$ cat src/rtl/sort4_stream.sv
// Word-serial 4-entry descending sorter: load 4 words, 4 odd-even transposition phases, emit.
// Optional SORT4_TAG_EN adds out_tag carrying each word's original input position.
module sort4_stream #(
  parameter int WIDTH = 16,
  parameter int CNT_W = 8
) (
  input  logic             clk,
  input  logic             rst_n,
  input  logic             flush,
  input  logic             in_valid,
  input  logic [WIDTH-1:0] in_data,
  output logic             in_ready,
  output logic             out_valid,
  input  logic             out_ready,
  output logic [WIDTH-1:0] out_data,
  output logic             out_last,
  output logic [CNT_W-1:0] frame_cnt
`ifdef SORT4_TAG_EN
  ,
  output logic [1:0]       out_tag
`endif
);

  localparam logic [1:0] ST_LOAD = 2'd0;
  localparam logic [1:0] ST_SORT = 2'd1;
  localparam logic [1:0] ST_EMIT = 2'd2;

  logic [1:0]       state_q, state_d;
  logic [1:0]       wr_idx_q, wr_idx_d;
  logic [1:0]       rd_idx_q, rd_idx_d;
  logic [1:0]       phase_q, phase_d;
  logic             in_ready_q, in_ready_d;
  logic             out_valid_q, out_valid_d;
  logic [CNT_W-1:0] frame_cnt_q, frame_cnt_d;
  logic [WIDTH-1:0] buf_q [4];
  logic [WIDTH-1:0] buf_d [4];
`ifdef SORT4_TAG_EN
  logic [1:0]       tag_q [4];
  logic [1:0]       tag_d [4];
`endif

  always_comb begin
    state_d     = state_q;
    wr_idx_d    = wr_idx_q;
    rd_idx_d    = rd_idx_q;
    phase_d     = phase_q;
    in_ready_d  = in_ready_q;
    out_valid_d = out_valid_q;
    frame_cnt_d = frame_cnt_q;
    for (int i = 0; i < 4; i++) begin
      buf_d[i] = buf_q[i];
`ifdef SORT4_TAG_EN
      tag_d[i] = tag_q[i];
`endif
    end

    // flush outranks every handshake on the same edge, including the last-word one
    if (flush) begin
      state_d     = ST_LOAD;
      wr_idx_d    = 2'd0;
      rd_idx_d    = 2'd0;
      out_valid_d = 1'b0;
      in_ready_d  = 1'b1;
    end else begin
      case (state_q)
        ST_LOAD: begin
          in_ready_d = 1'b1;
          if (in_valid && in_ready_q) begin
            buf_d[wr_idx_q] = in_data;
`ifdef SORT4_TAG_EN
            tag_d[wr_idx_q] = wr_idx_q;
`endif
            if (wr_idx_q == 2'd3) begin
              in_ready_d = 1'b0;
              wr_idx_d   = 2'd0;
              phase_d    = 2'd0;
              state_d    = ST_SORT;
            end else begin
              wr_idx_d = wr_idx_q + 2'd1;
            end
          end
        end
        ST_SORT: begin
          // even phases touch pairs (0,1),(2,3); odd phases touch (1,2); strict < keeps ties stable
          for (int i = 0; i < 3; i++) begin
            if ((i[0] == phase_q[0]) && (buf_q[i] < buf_q[i+1])) begin
              buf_d[i]   = buf_q[i+1];
              buf_d[i+1] = buf_q[i];
`ifdef SORT4_TAG_EN
              tag_d[i]   = tag_q[i+1];
              tag_d[i+1] = tag_q[i];
`endif
            end
          end
          phase_d = phase_q + 2'd1;
          if (phase_q == 2'd3) begin
            state_d     = ST_EMIT;
            out_valid_d = 1'b1;
            rd_idx_d    = 2'd0;
          end
        end
        ST_EMIT: begin
          if (out_valid_q && out_ready) begin
            rd_idx_d = rd_idx_q + 2'd1;
            if (rd_idx_q == 2'd3) begin
              out_valid_d = 1'b0;
              frame_cnt_d = frame_cnt_q + CNT_W'(1);
              in_ready_d  = 1'b1;
              state_d     = ST_LOAD;
            end
          end
        end
        default: begin
          state_d = ST_LOAD;
        end
      endcase
    end
  end

  always_ff @(posedge clk or negedge rst_n) begin
    if (!rst_n) begin
      state_q     <= ST_LOAD;
      wr_idx_q    <= 2'd0;
      rd_idx_q    <= 2'd0;
      phase_q     <= 2'd0;
      in_ready_q  <= 1'b0;
      out_valid_q <= 1'b0;
      frame_cnt_q <= '0;
      for (int i = 0; i < 4; i++) begin
        buf_q[i] <= '0;
`ifdef SORT4_TAG_EN
        tag_q[i] <= 2'd0;
`endif
      end
    end else begin
      state_q     <= state_d;
      wr_idx_q    <= wr_idx_d;
      rd_idx_q    <= rd_idx_d;
      phase_q     <= phase_d;
      in_ready_q  <= in_ready_d;
      out_valid_q <= out_valid_d;
      frame_cnt_q <= frame_cnt_d;
      for (int i = 0; i < 4; i++) begin
        buf_q[i] <= buf_d[i];
`ifdef SORT4_TAG_EN
        tag_q[i] <= tag_d[i];
`endif
      end
    end
  end

  // Outputs decode straight from registers, so they stay stable under backpressure
  assign in_ready  = in_ready_q;
  assign out_valid = out_valid_q;
  assign out_data  = out_valid_q ? buf_q[rd_idx_q] : '0;
  assign out_last  = out_valid_q && (rd_idx_q == 2'd3);
  assign frame_cnt = frame_cnt_q;
`ifdef SORT4_TAG_EN
  assign out_tag   = out_valid_q ? tag_q[rd_idx_q] : 2'd0;
`endif

endmodule
$ cat config.mk
export PLATFORM = ihp-sg13g2
export DESIGN_NAME = sort4_stream
export DESIGN_NICKNAME = d
export VERILOG_FILES = /design/src/rtl/sort4_stream.sv
export SDC_FILE = /design/constraint.sdc
export NUM_CORES = 1
export LEC_CHECK = 0
export BUFFER_PORTS_ARGS = -buffer_cell sg13g2_buf_2
export CELL_PAD_IN_SITES_DETAIL_PLACEMENT = 0
export CELL_PAD_IN_SITES_GLOBAL_PLACEMENT = 1
export CORE_MARGIN = 24
export CORE_UTILIZATION = 44
export CTS_CLUSTER_SIZE = 8
export DETAILED_ROUTE_END_ITERATION = 10
export GPL_TIMING_DRIVEN = 1
export PLACE_DENSITY = 0.76
export SYNTH_ARGS = -nofsm -noshare
export SYNTH_HDL_FRONTEND = slang
export SYNTH_SLANG_ARGS = --single-unit
$ cat constraint.sdc
create_clock -name clk -period 1.9 [get_ports clk]
set_input_delay 0.285 -clock clk [delete_from_list [all_inputs] [get_ports clk]]
set_output_delay 0.285 -clock clk [all_outputs]
set_load 0.005 [all_outputs]
# Word-level counts from Yosys, hierarchy flattened

Cells that the tools add are included.

Register bits: 82
Bits of input ports: 21
Output and inout port bits: 27
Word-level logic and storage cells: 106

Add/subtract/negate cells: 4
$lt $le $gt $ge: 6
Equality and inequality tests: 16
Mux-type cells: 41
Bitwise logic cells: 4
Reduce and logical (&&, ||, !) cells: 24

Operator list:

| operator                                                       | count |
|---|---|
| 64-bit one-hot mux with 2 select lines                         | 1 |
| 32-bit 2-to-1 mux                                              | 3 |
| 64-bit bitwise mux                                             | 1 |
| 16-bit 2-to-1 mux                                              | 4 |
| 64-bit 2-to-1 mux                                              | 1 |
| 16-bit less-than comparator                                    | 3 |
| 16-bit binary-select mux with 2-bit select                     | 1 |
| 16-bit demux with 2-bit select                                 | 1 |
| 2-bit 2-to-1 mux                                               | 15 |
| 4-bit AND reduction                                            | 7 |
| 3-bit inequality test (second input constant)                  | 7 |
| 1-bit 2-to-1 mux                                               | 9 |
| 8-bit by 1-bit adder with 8-bit output (second input constant) | 1 |
| 2-bit == test (second input constant)                          | 4 |
| 2-bit inequality test (second input constant)                  | 4 |
| 2-bit one-hot mux with 2 select lines                          | 2 |
| 1-bit logical AND                                              | 7 |
| 2-bit by 1-bit adder with 2-bit output (second input constant) | 3 |
| 3-bit >= comparator (second input constant)                    | 2 |
| 2-bit NOT with 3-bit output                                    | 2 |
| 2-bit one-hot mux with 3 select lines                          | 1 |
| 3-bit AND reduction                                            | 2 |
| 2-bit nonzero test                                             | 3 |
| 3-bit nonzero test                                             | 2 |
| 7 further kinds                                                | 9 |

# Longest topological paths before layout

Gate-level depths: netlist of the first run.

Word-level depth: 8
Depth in mapped cells: 12
Mapped depth without buffers: 8

# Worst setup path after synthesis of the first run

Ideal clock, no wire load.

Path kind: flip-flop to flip-flop
Start: register buf_q[43] (netlist name)
End: register buf_q[23] (netlist name)
Setup time: 122 ps
Arrival: 1383 ps
Data required time: 1778 ps
Slack: 395 ps
Cell stages (with the launch flop): 13
Buffers on the path: 4
Clock period less this slack: 1505 ps
Cells stage by stage: dfrbpq_1 > buf_2 > xor2_1 > nor3_1 > a221oi_1 > o21ai_1 > a21o_2 > buf_8 > and3_1 > nor3_2 > buf_8 > buf_16 > mux2_1

Cells in the longest elaborated chain, start to end: 4

Ends and longest elaborated chain:

| item                                   | line | RTL |
|---|---|---|
| start, declared                        | 35   | `logic [WIDTH-1:0] buf_q [4];` |
| start signal, assigned by index        | 144  | `buf_q[i] <= buf_d[i];` |
| 16-bit less-than comparator            | 86   | `if ((i[0] == phase_q[0]) && (buf_q[i] < buf_q[i+1])) begin` |
| 1-bit logical AND                      | 86   |  |
| 3-bit inequality test (no source line) | -    |  |
| 4-bit AND reduction (no source line)   | -    |  |

Every way passes these cells.
A chain may end at the register's enable or synchronous reset.

# Final worst setup path of the first run

Start: register buf_q[30] (netlist name)
End: register buf_q[34] (netlist name)

Cells in the longest elaborated chain, start to end: 4
Elaborated cells between the ends (all ways): 6
Those cells by class: order compare (1); eq/ne (1); mux (2); reduce/logical (2)

Ends and longest elaborated chain:

| item                                                                                                  | line |
|---|---|
| 16-bit less-than comparator (*)                                                                       | 86 |
| 1-bit logical AND (*)                                                                                 | 86 |
| 3-bit inequality test (no source line) / 32-bit 2-to-1 mux (equally long branches)                    | - |
| 4-bit AND reduction (no source line) / 64-bit one-hot mux with 2 select lines (equally long branches) | - |

Mark *: on every way between the ends. The rest lies on a longest branch, timed or not. The select of a mux whose other input is x is not followed.

==> metrics.md, run 1 <==
| Metric | Value |
|---|---|
| Port bufs | 47 |
| Crit. End Element | flop |
| # DRC | 0 |
| Clock sink total | 82 |
| Worst Setup SP | buf_q[30] |
| Least-Margin Pin Slew | 0.341 ns |
| Pre-CTS setup slack | -0.00208 ns |
| Later-pin clock latency in the skew report | 0.30 ns |
| Worst slew margin | 86.4% |
| Final setup viols | 0 |
| HP Class | in2reg |
| Placer congestion estimate | 0.499 |
| Critical Path AT | 1.97 ns |
| Vias | 5411 |
| Post-synth top area cell | dfrbpq_1 |
| I/O pin count | 48 |
| Synth area leaders | dfrbpq_1 (37%), mux2_1 (11%), nand3_1 (6.0%) |
| Synth Instances | 693 |
| Critical Path, Cell by Cell | xor2_1 -> a221oi_1 -> a221oi_1 -> o21ai_1 -> a21oi_1 -> buf_1 -> mux2_1 -> o21ai_1 -> mux2_1 |
| Antenna cells | 0 |
| Yosys cell types | 33 |
| Die footprint | 42000 um2 |
| Worst vdd ir | 0.0102 V |
| Reg2reg start | buf_q[30] |
| Netlist Area Pre-Place | 10800 um2 |
| Num CTS Buffers | 17 |
| CP required | 2.08 ns |
| Endpoints failing hold | 0 |
| Min-Delay Startpoint | flush |
| Row count | 40 |
| 1st-pass router iterations | 4 |
| PnR worst setup slack | 0.106 ns |
| Most frequent cells in the layout | dfrbpq_1 (82), nand3_1 (72), o21ai_1 (68), buf_1 (68), mux2_1 (65) |
| Flip-flop and latch area | 4020 um2 |
| Overflow after GRT | 0 |
| Fill count | 1405 |
| Crit Path Max Fanout | 7 |
| Post-route minimum period | 1.79 ns |
| Effective utilization at floorplan | 45.8% |
| Hold buffers post-CTS | 0 |
| Startpoint Class | flop |
| Reg clk slew, reported paths | 0.03 ns |
| Power Density | 523 nW/um2 |
| Synthesized area per cell | 15.6 um2 |
| First-pass GRT wire length | 39.3 mm |
| Largest net degree at the start of global routing | 17 |
| Crit-path slowest cell | dfrbpq_1 |
| Initial drt markers | 358 |
| Max Freq | 557 MHz |
| Setup Total Neg Slack | 0 ns |
| Failing checks | fanout limit |
| Tcrit/Tclk final | 94.4% |
| R2r setup slk | 0.11 ns |
| Outcome | finished with violations |
| Area grow syn2layout | 10.9% |
| Syn nets | 714 |
| Final nets | 796 |
| Routed WL | 25.3 mm |
| Pleak | 788 nW |
| Vias in the first global route | 5539 |
| CTS tree | done |
| Share of layout cells above drive strength 1 | 11.1% |
| Sequential share of the synthesized area | 37.1% |
| Area of the core | 23700 um2 |
| Max incr delay on CP | 0.26 ns |
| Clock Skew | 0.00949 ns |
| Die width | 205 um |
| Total GRT Usage | 8.18% |
| Wire per inst | 32.1 um |
| # Max-Cap Violations | 0 |
| Max-fanout violation count | 1 |
| Die Ht | 205 um |
| Unrepaired setup endpoints after global routing | false |
| Most common cell after layout, fill and taps aside | dfrbpq_1 |
| Synth Warn # | 1 |
| Hpwl dp | 19.4 mm |
| Root Driver | buf_8 |
| CP Class | reg2reg |
| Vias per inst | 6.88 |
| Slew Limit Fails | 0 |
| Synth top area share | 37.1% |
| CTS Buffer Depth | 2 |
| Well Taps | 0 |
| H-tree levels | 4 |
| Initial antenna violation count | 0 |
| Area of the multi-input gates | 5820 um2 |
| Detail Route Antenna Nets | 0 |
| Yosys reg bits | 82 |
-- synth_stat cells --
master / n
nor2b_1: 15
buf_16: 1
a21oi_1: 21
mux2_1: 65
buf_4: 5
buf_2: 25
dfrbpq_1: 82
buf_1: 28
nand2_1: 56
buf_8: 10
mux4_1: 16
xnor2_1: 9
a221oi_1: 12
inv_1: 42
or4_1: 1
and4_1: 1
xor2_1: 12
nor4_1: 6
or2_1: 3
nand3_1: 72
nor3_2: 1
and2_1: 30
nand4_1: 5
nor3_1: 6
nor2_2: 1
a22oi_1: 15
a21o_1: 25
and3_1: 1
nor4_2: 1
a21o_2: 1
nor2_1: 24
nand2b_1: 33
o21ai_1: 68
-- layout make-up --
type	count	share of cell area [%]
multi-input combinational	500	48.5
sequential	82	33.4
timing repair buffer	132	9.29
clock buffer	17	6.24
inverter	42	1.90
clock inverter	14	0.635
-- cells by family after synthesis --
kind of cell | count (synthesis) | share of synthesized area (%)
XOR/XNOR | 21 | 2.81
AND/OR/NAND/NOR | 256 | 20.6
multiplexers | 81 | 16.5
AO/OA/AOI/OAI | 142 | 13.6
buffers and inverters | 111 | 9.35
flip-flops | 82 | 37.1
-- worst paths after layout --
kind / end / depth (start not counted)
setup / recovery: buf_q[34] / 9
hold / removal: rd_idx_q[0] / 2
setup reg to reg: buf_q[34] / 9
hold reg to reg: frame_cnt[1] / 1
max in group asynchronous: buf_q[23] / 3
min in group asynchronous: buf_q[45] / 2
-- critical path, delay by kind of cell (launching register included) --
family	cells	cell delay [ns]
AOI/OAI and AO/OA	5	0.67
buffers and inverters	1	0.26
xor gates and xnor gates	1	0.16
DFF	1	0.26
muxes	2	0.33
-- repair_timing --
item,in CTS,in global routing
resized for setup,1,10
setup endpoints to repair,6,31
setup buffers,0,0
pin swaps,1,3
-- sequential cells by signal (all words and copies together), names as in the netlist --
register,count
out_valid,1
frame_cnt,8
buf_q,64
phase_q,2
rd_idx_q,2
in_ready,1
state_q,2
wr_idx_q,2
-- through the flow --
| step | hold slack, ns | util (%) | cell area (um2) | cells | power, mW |
|---|---|---|---|---|---|
| global placement | 0.277 | 47.1 | 11100 | 756 | 4.34 |
| detailed placement | 0.280 | 47.1 | 11100 | 756 | 4.37 |
| finish | 0.169 | 50.8 | 12000 | 787 | 6.28 |
| CTS | 0.139 | 50.6 | 12000 | 787 | 6.28 |
| floorplan | 0.268 | - | 10800 | 693 | 4.02 |
| global route | 0.145 | 50.8 | 12000 | 787 | 6.53 |
-- report_power, final --
group          internal, mW  switching, mW
Sequential             2.79          0.322
Combinational         0.614          0.654
Clock                  1.28          0.615
Total                  4.69           1.59
-- metal layers --
metal   wire, um  global-route usage (%)  part of all wire (%)
Metal2     12500                    20.2                    50
Metal3     11600                    13.2                    46
Metal5        49                       0                  0.19
Metal4      1080                   0.115                   4.3
Power figures use the tool's default switching activity.
==> inputs of run 2 (changes only) <==
--- a/config.mk
+++ b/config.mk
@@ -13,6 +13,7 @@
 export CTS_CLUSTER_SIZE = 8
 export DETAILED_ROUTE_END_ITERATION = 10
 export GPL_TIMING_DRIVEN = 1
+export MAX_ROUTING_LAYER = Metal4
 export PLACE_DENSITY = 0.76
 export SYNTH_ARGS = -nofsm -noshare
 export SYNTH_HDL_FRONTEND = slang
==> run 2 against run 1 <==
The flow still finishes with violations (fanout limit). Combinational power barely moved. Flip-flop and latch count is the same. First-iteration DRC count increased by 8.4%. Hold slack improved by 0.0015 ns. Sequential share of layout area stayed put. Clock power about the same. Register-to-register slack gained 0.02 ns. Wire length up 0.25%. Worst setup slack better by 0.020 ns. Clock skew shrank 0.0047 ns. Die area stayed put. Largest cell class unchanged. Largest power group unchanged.
==> metrics.md, run 2 (synthesized netlist as in run 1, its figures left out) <==
| Metric | Value |
|---|---|
| Final Util | 50.8% |
| Antenna cells | 0 |
| Reg2reg start | buf_q[47] |
| Post-Place Cells | 756 |
| Clock sink total | 82 |
| Filler-free cell count of the finished design | 787 |
| CTS tree | done |
| Least-Margin Pin Slew | 0.349 ns |
| Worst Setup SP | buf_q[47] |
| Die Ht | 205 um |
| Share of layout cells above drive strength 1 | 11.1% |
| Detail Route Antenna Nets | 0 |
| Max Freq | 564 MHz |
| Total GRT Usage | 11.3% |
| Crit. End Element | flop |
| I/O pin count | 48 |
| Hold buffers post-CTS | 0 |
| Critical Path AT | 1.95 ns |
| Unrepaired setup endpoints after global routing | false |
| Crit path capture | buf_q[43] |
| Pre-CTS setup slack | -0.00208 ns |
| Overflow after GRT | 0 |
| Setup Buffers After CTS | 0 |
| Effective utilization at floorplan | 45.8% |
| Placer congestion estimate | 0.616 |
| Area of the core | 23700 um2 |
| # DRC | 0 |
| CP Class | reg2reg |
| CTS Buffer Depth | 2 |
| Initial antenna violation count | 0 |
| Reg clk slew, reported paths | 0.03 ns |
| Setup Total Neg Slack | 0 ns |
| Root Driver | buf_8 |
| Endpoints failing hold | 0 |
| Worst r2r path cells | 9 |
| Top reg by flops | buf_q |
| H-tree levels | 4 |
| CP required | 2.08 ns |
| Worst slew margin | 86.1% |
| First-pass GRT wire length | 39.4 mm |
| Hpwl dp | 19.4 mm |
| Outcome | finished with violations |
| R2r setup slk | 0.13 ns |
| Wire per inst | 32.2 um |
| Pleak | 788 nW |
| Initial drt markers | 388 |
| Failing checks | fanout limit |
| Vias per inst | 6.83 |
| Most frequent cells in the layout | dfrbpq_1 (82), nand3_1 (72), o21ai_1 (68), buf_1 (68), mux2_1 (65) |
| Fill count | 1405 |
| Largest net degree at the start of global routing | 17 |
| Final setup viols | 0 |
| Vias in the first global route | 5569 |
| Vias | 5378 |
| Port bufs | 47 |
| Pwr Total | 6.28 mW |
| Row count | 40 |
| Final nets | 796 |
| Startpoint Class | flop |
| Num CTS Buffers | 17 |
| Well Taps | 0 |
| Later-pin clock latency in the skew report | 0.30 ns |
| Most common cell after layout, fill and taps aside | dfrbpq_1 |
| Power Density | 523 nW/um2 |
| Area grow syn2layout | 10.9% |
| # Max-Cap Violations | 0 |
| Worst vdd ir | 0.0102 V |
| Max-fanout violation count | 1 |
| Max reg flops | 64 |
| 1st-pass router iterations | 4 |
| Slew Limit Fails | 0 |
| Die width | 205 um |
| Routed WL | 25.3 mm |
| Clock Skew | 0.00475 ns |
| Die footprint | 42000 um2 |
| Post-route minimum period | 1.77 ns |
| Crit Path Max Fanout | 7 |
| PnR worst setup slack | 0.126 ns |
| R2R Path End | buf_q[43] |
| HP Class | in2reg |
| Tcrit/Tclk final | 93.4% |
[run 2: cell counts in the layout (fill, tap and decap cells not counted)]
Identical to the previous run, type by type.
[run 2: critical path: stages, from the launching register on]
cell	delay [ns]
dfrbpq_1	0.20
buf_1	0.15
xor2_1	0.11
nor4_2	0.17
nand4_1	0.24
a21oi_1	0.11
nand2b_1	0.11
a21o_1	0.17
buf_2	0.20
mux2_1	0.19
[run 2: cell type report]
cell class                      instances  area [um2]  share of cell area, %
Multi-Input combinational cell        500        5820                   48.5
Sequential cell                        82        4020                   33.4
Timing Repair Buffer                  132        1120                   9.29
Clock buffer                           17         749                   6.24
Inverter                               42         229                   1.90
Clock inverter                         14        76.2                  0.635
[run 2: per-stage QoR]
step / hold WS, ns / instance area, um2
3_3_place_gp: 0.277 / 11100
3_5_place_dp: 0.280 / 11100
5_1_grt: 0.147 / 12000
2_1_floorplan: 0.268 / 10800
4_1_cts: 0.139 / 12000
6_report: 0.171 / 12000
[run 2: per-layer routing]
metal	share of wire (%)	up-vias	wire length, um	global-route usage (%)
Metal5	0	-	0	-
Metal4	4.4	0	1100	0.115
Metal1	-	2668	-	-
Metal2	50	2536	12700	20.2
Metal3	46	174	11600	13.2
[run 2: what timing repair did]
action	CTS	global route
cloned	0	0
pin swaps	1	3
gates resized for setup	1	10
setup endpoints to repair	6	30
[run 2: where the power goes]
group          switching, mW  internal [mW]
clock                  0.615           1.28
sequential             0.322           2.79
combinational          0.654          0.614
total                   1.59           4.69
[run 2: worst min-delay path by stage]
stage / startpoint / end / slack, ns / depth (start not counted)
after floorplan: frame_cnt[7] / frame_cnt[7] / 0.27 / 1
after global placement: frame_cnt[7] / frame_cnt[7] / 0.28 / 1
after detailed placement: frame_cnt[7] / frame_cnt[7] / 0.28 / 1
after CTS: flush / rd_idx_q[0] / 0.14 / 2
after global routing: flush / rd_idx_q[0] / 0.15 / 2
final: flush / rd_idx_q[0] / 0.17 / 2
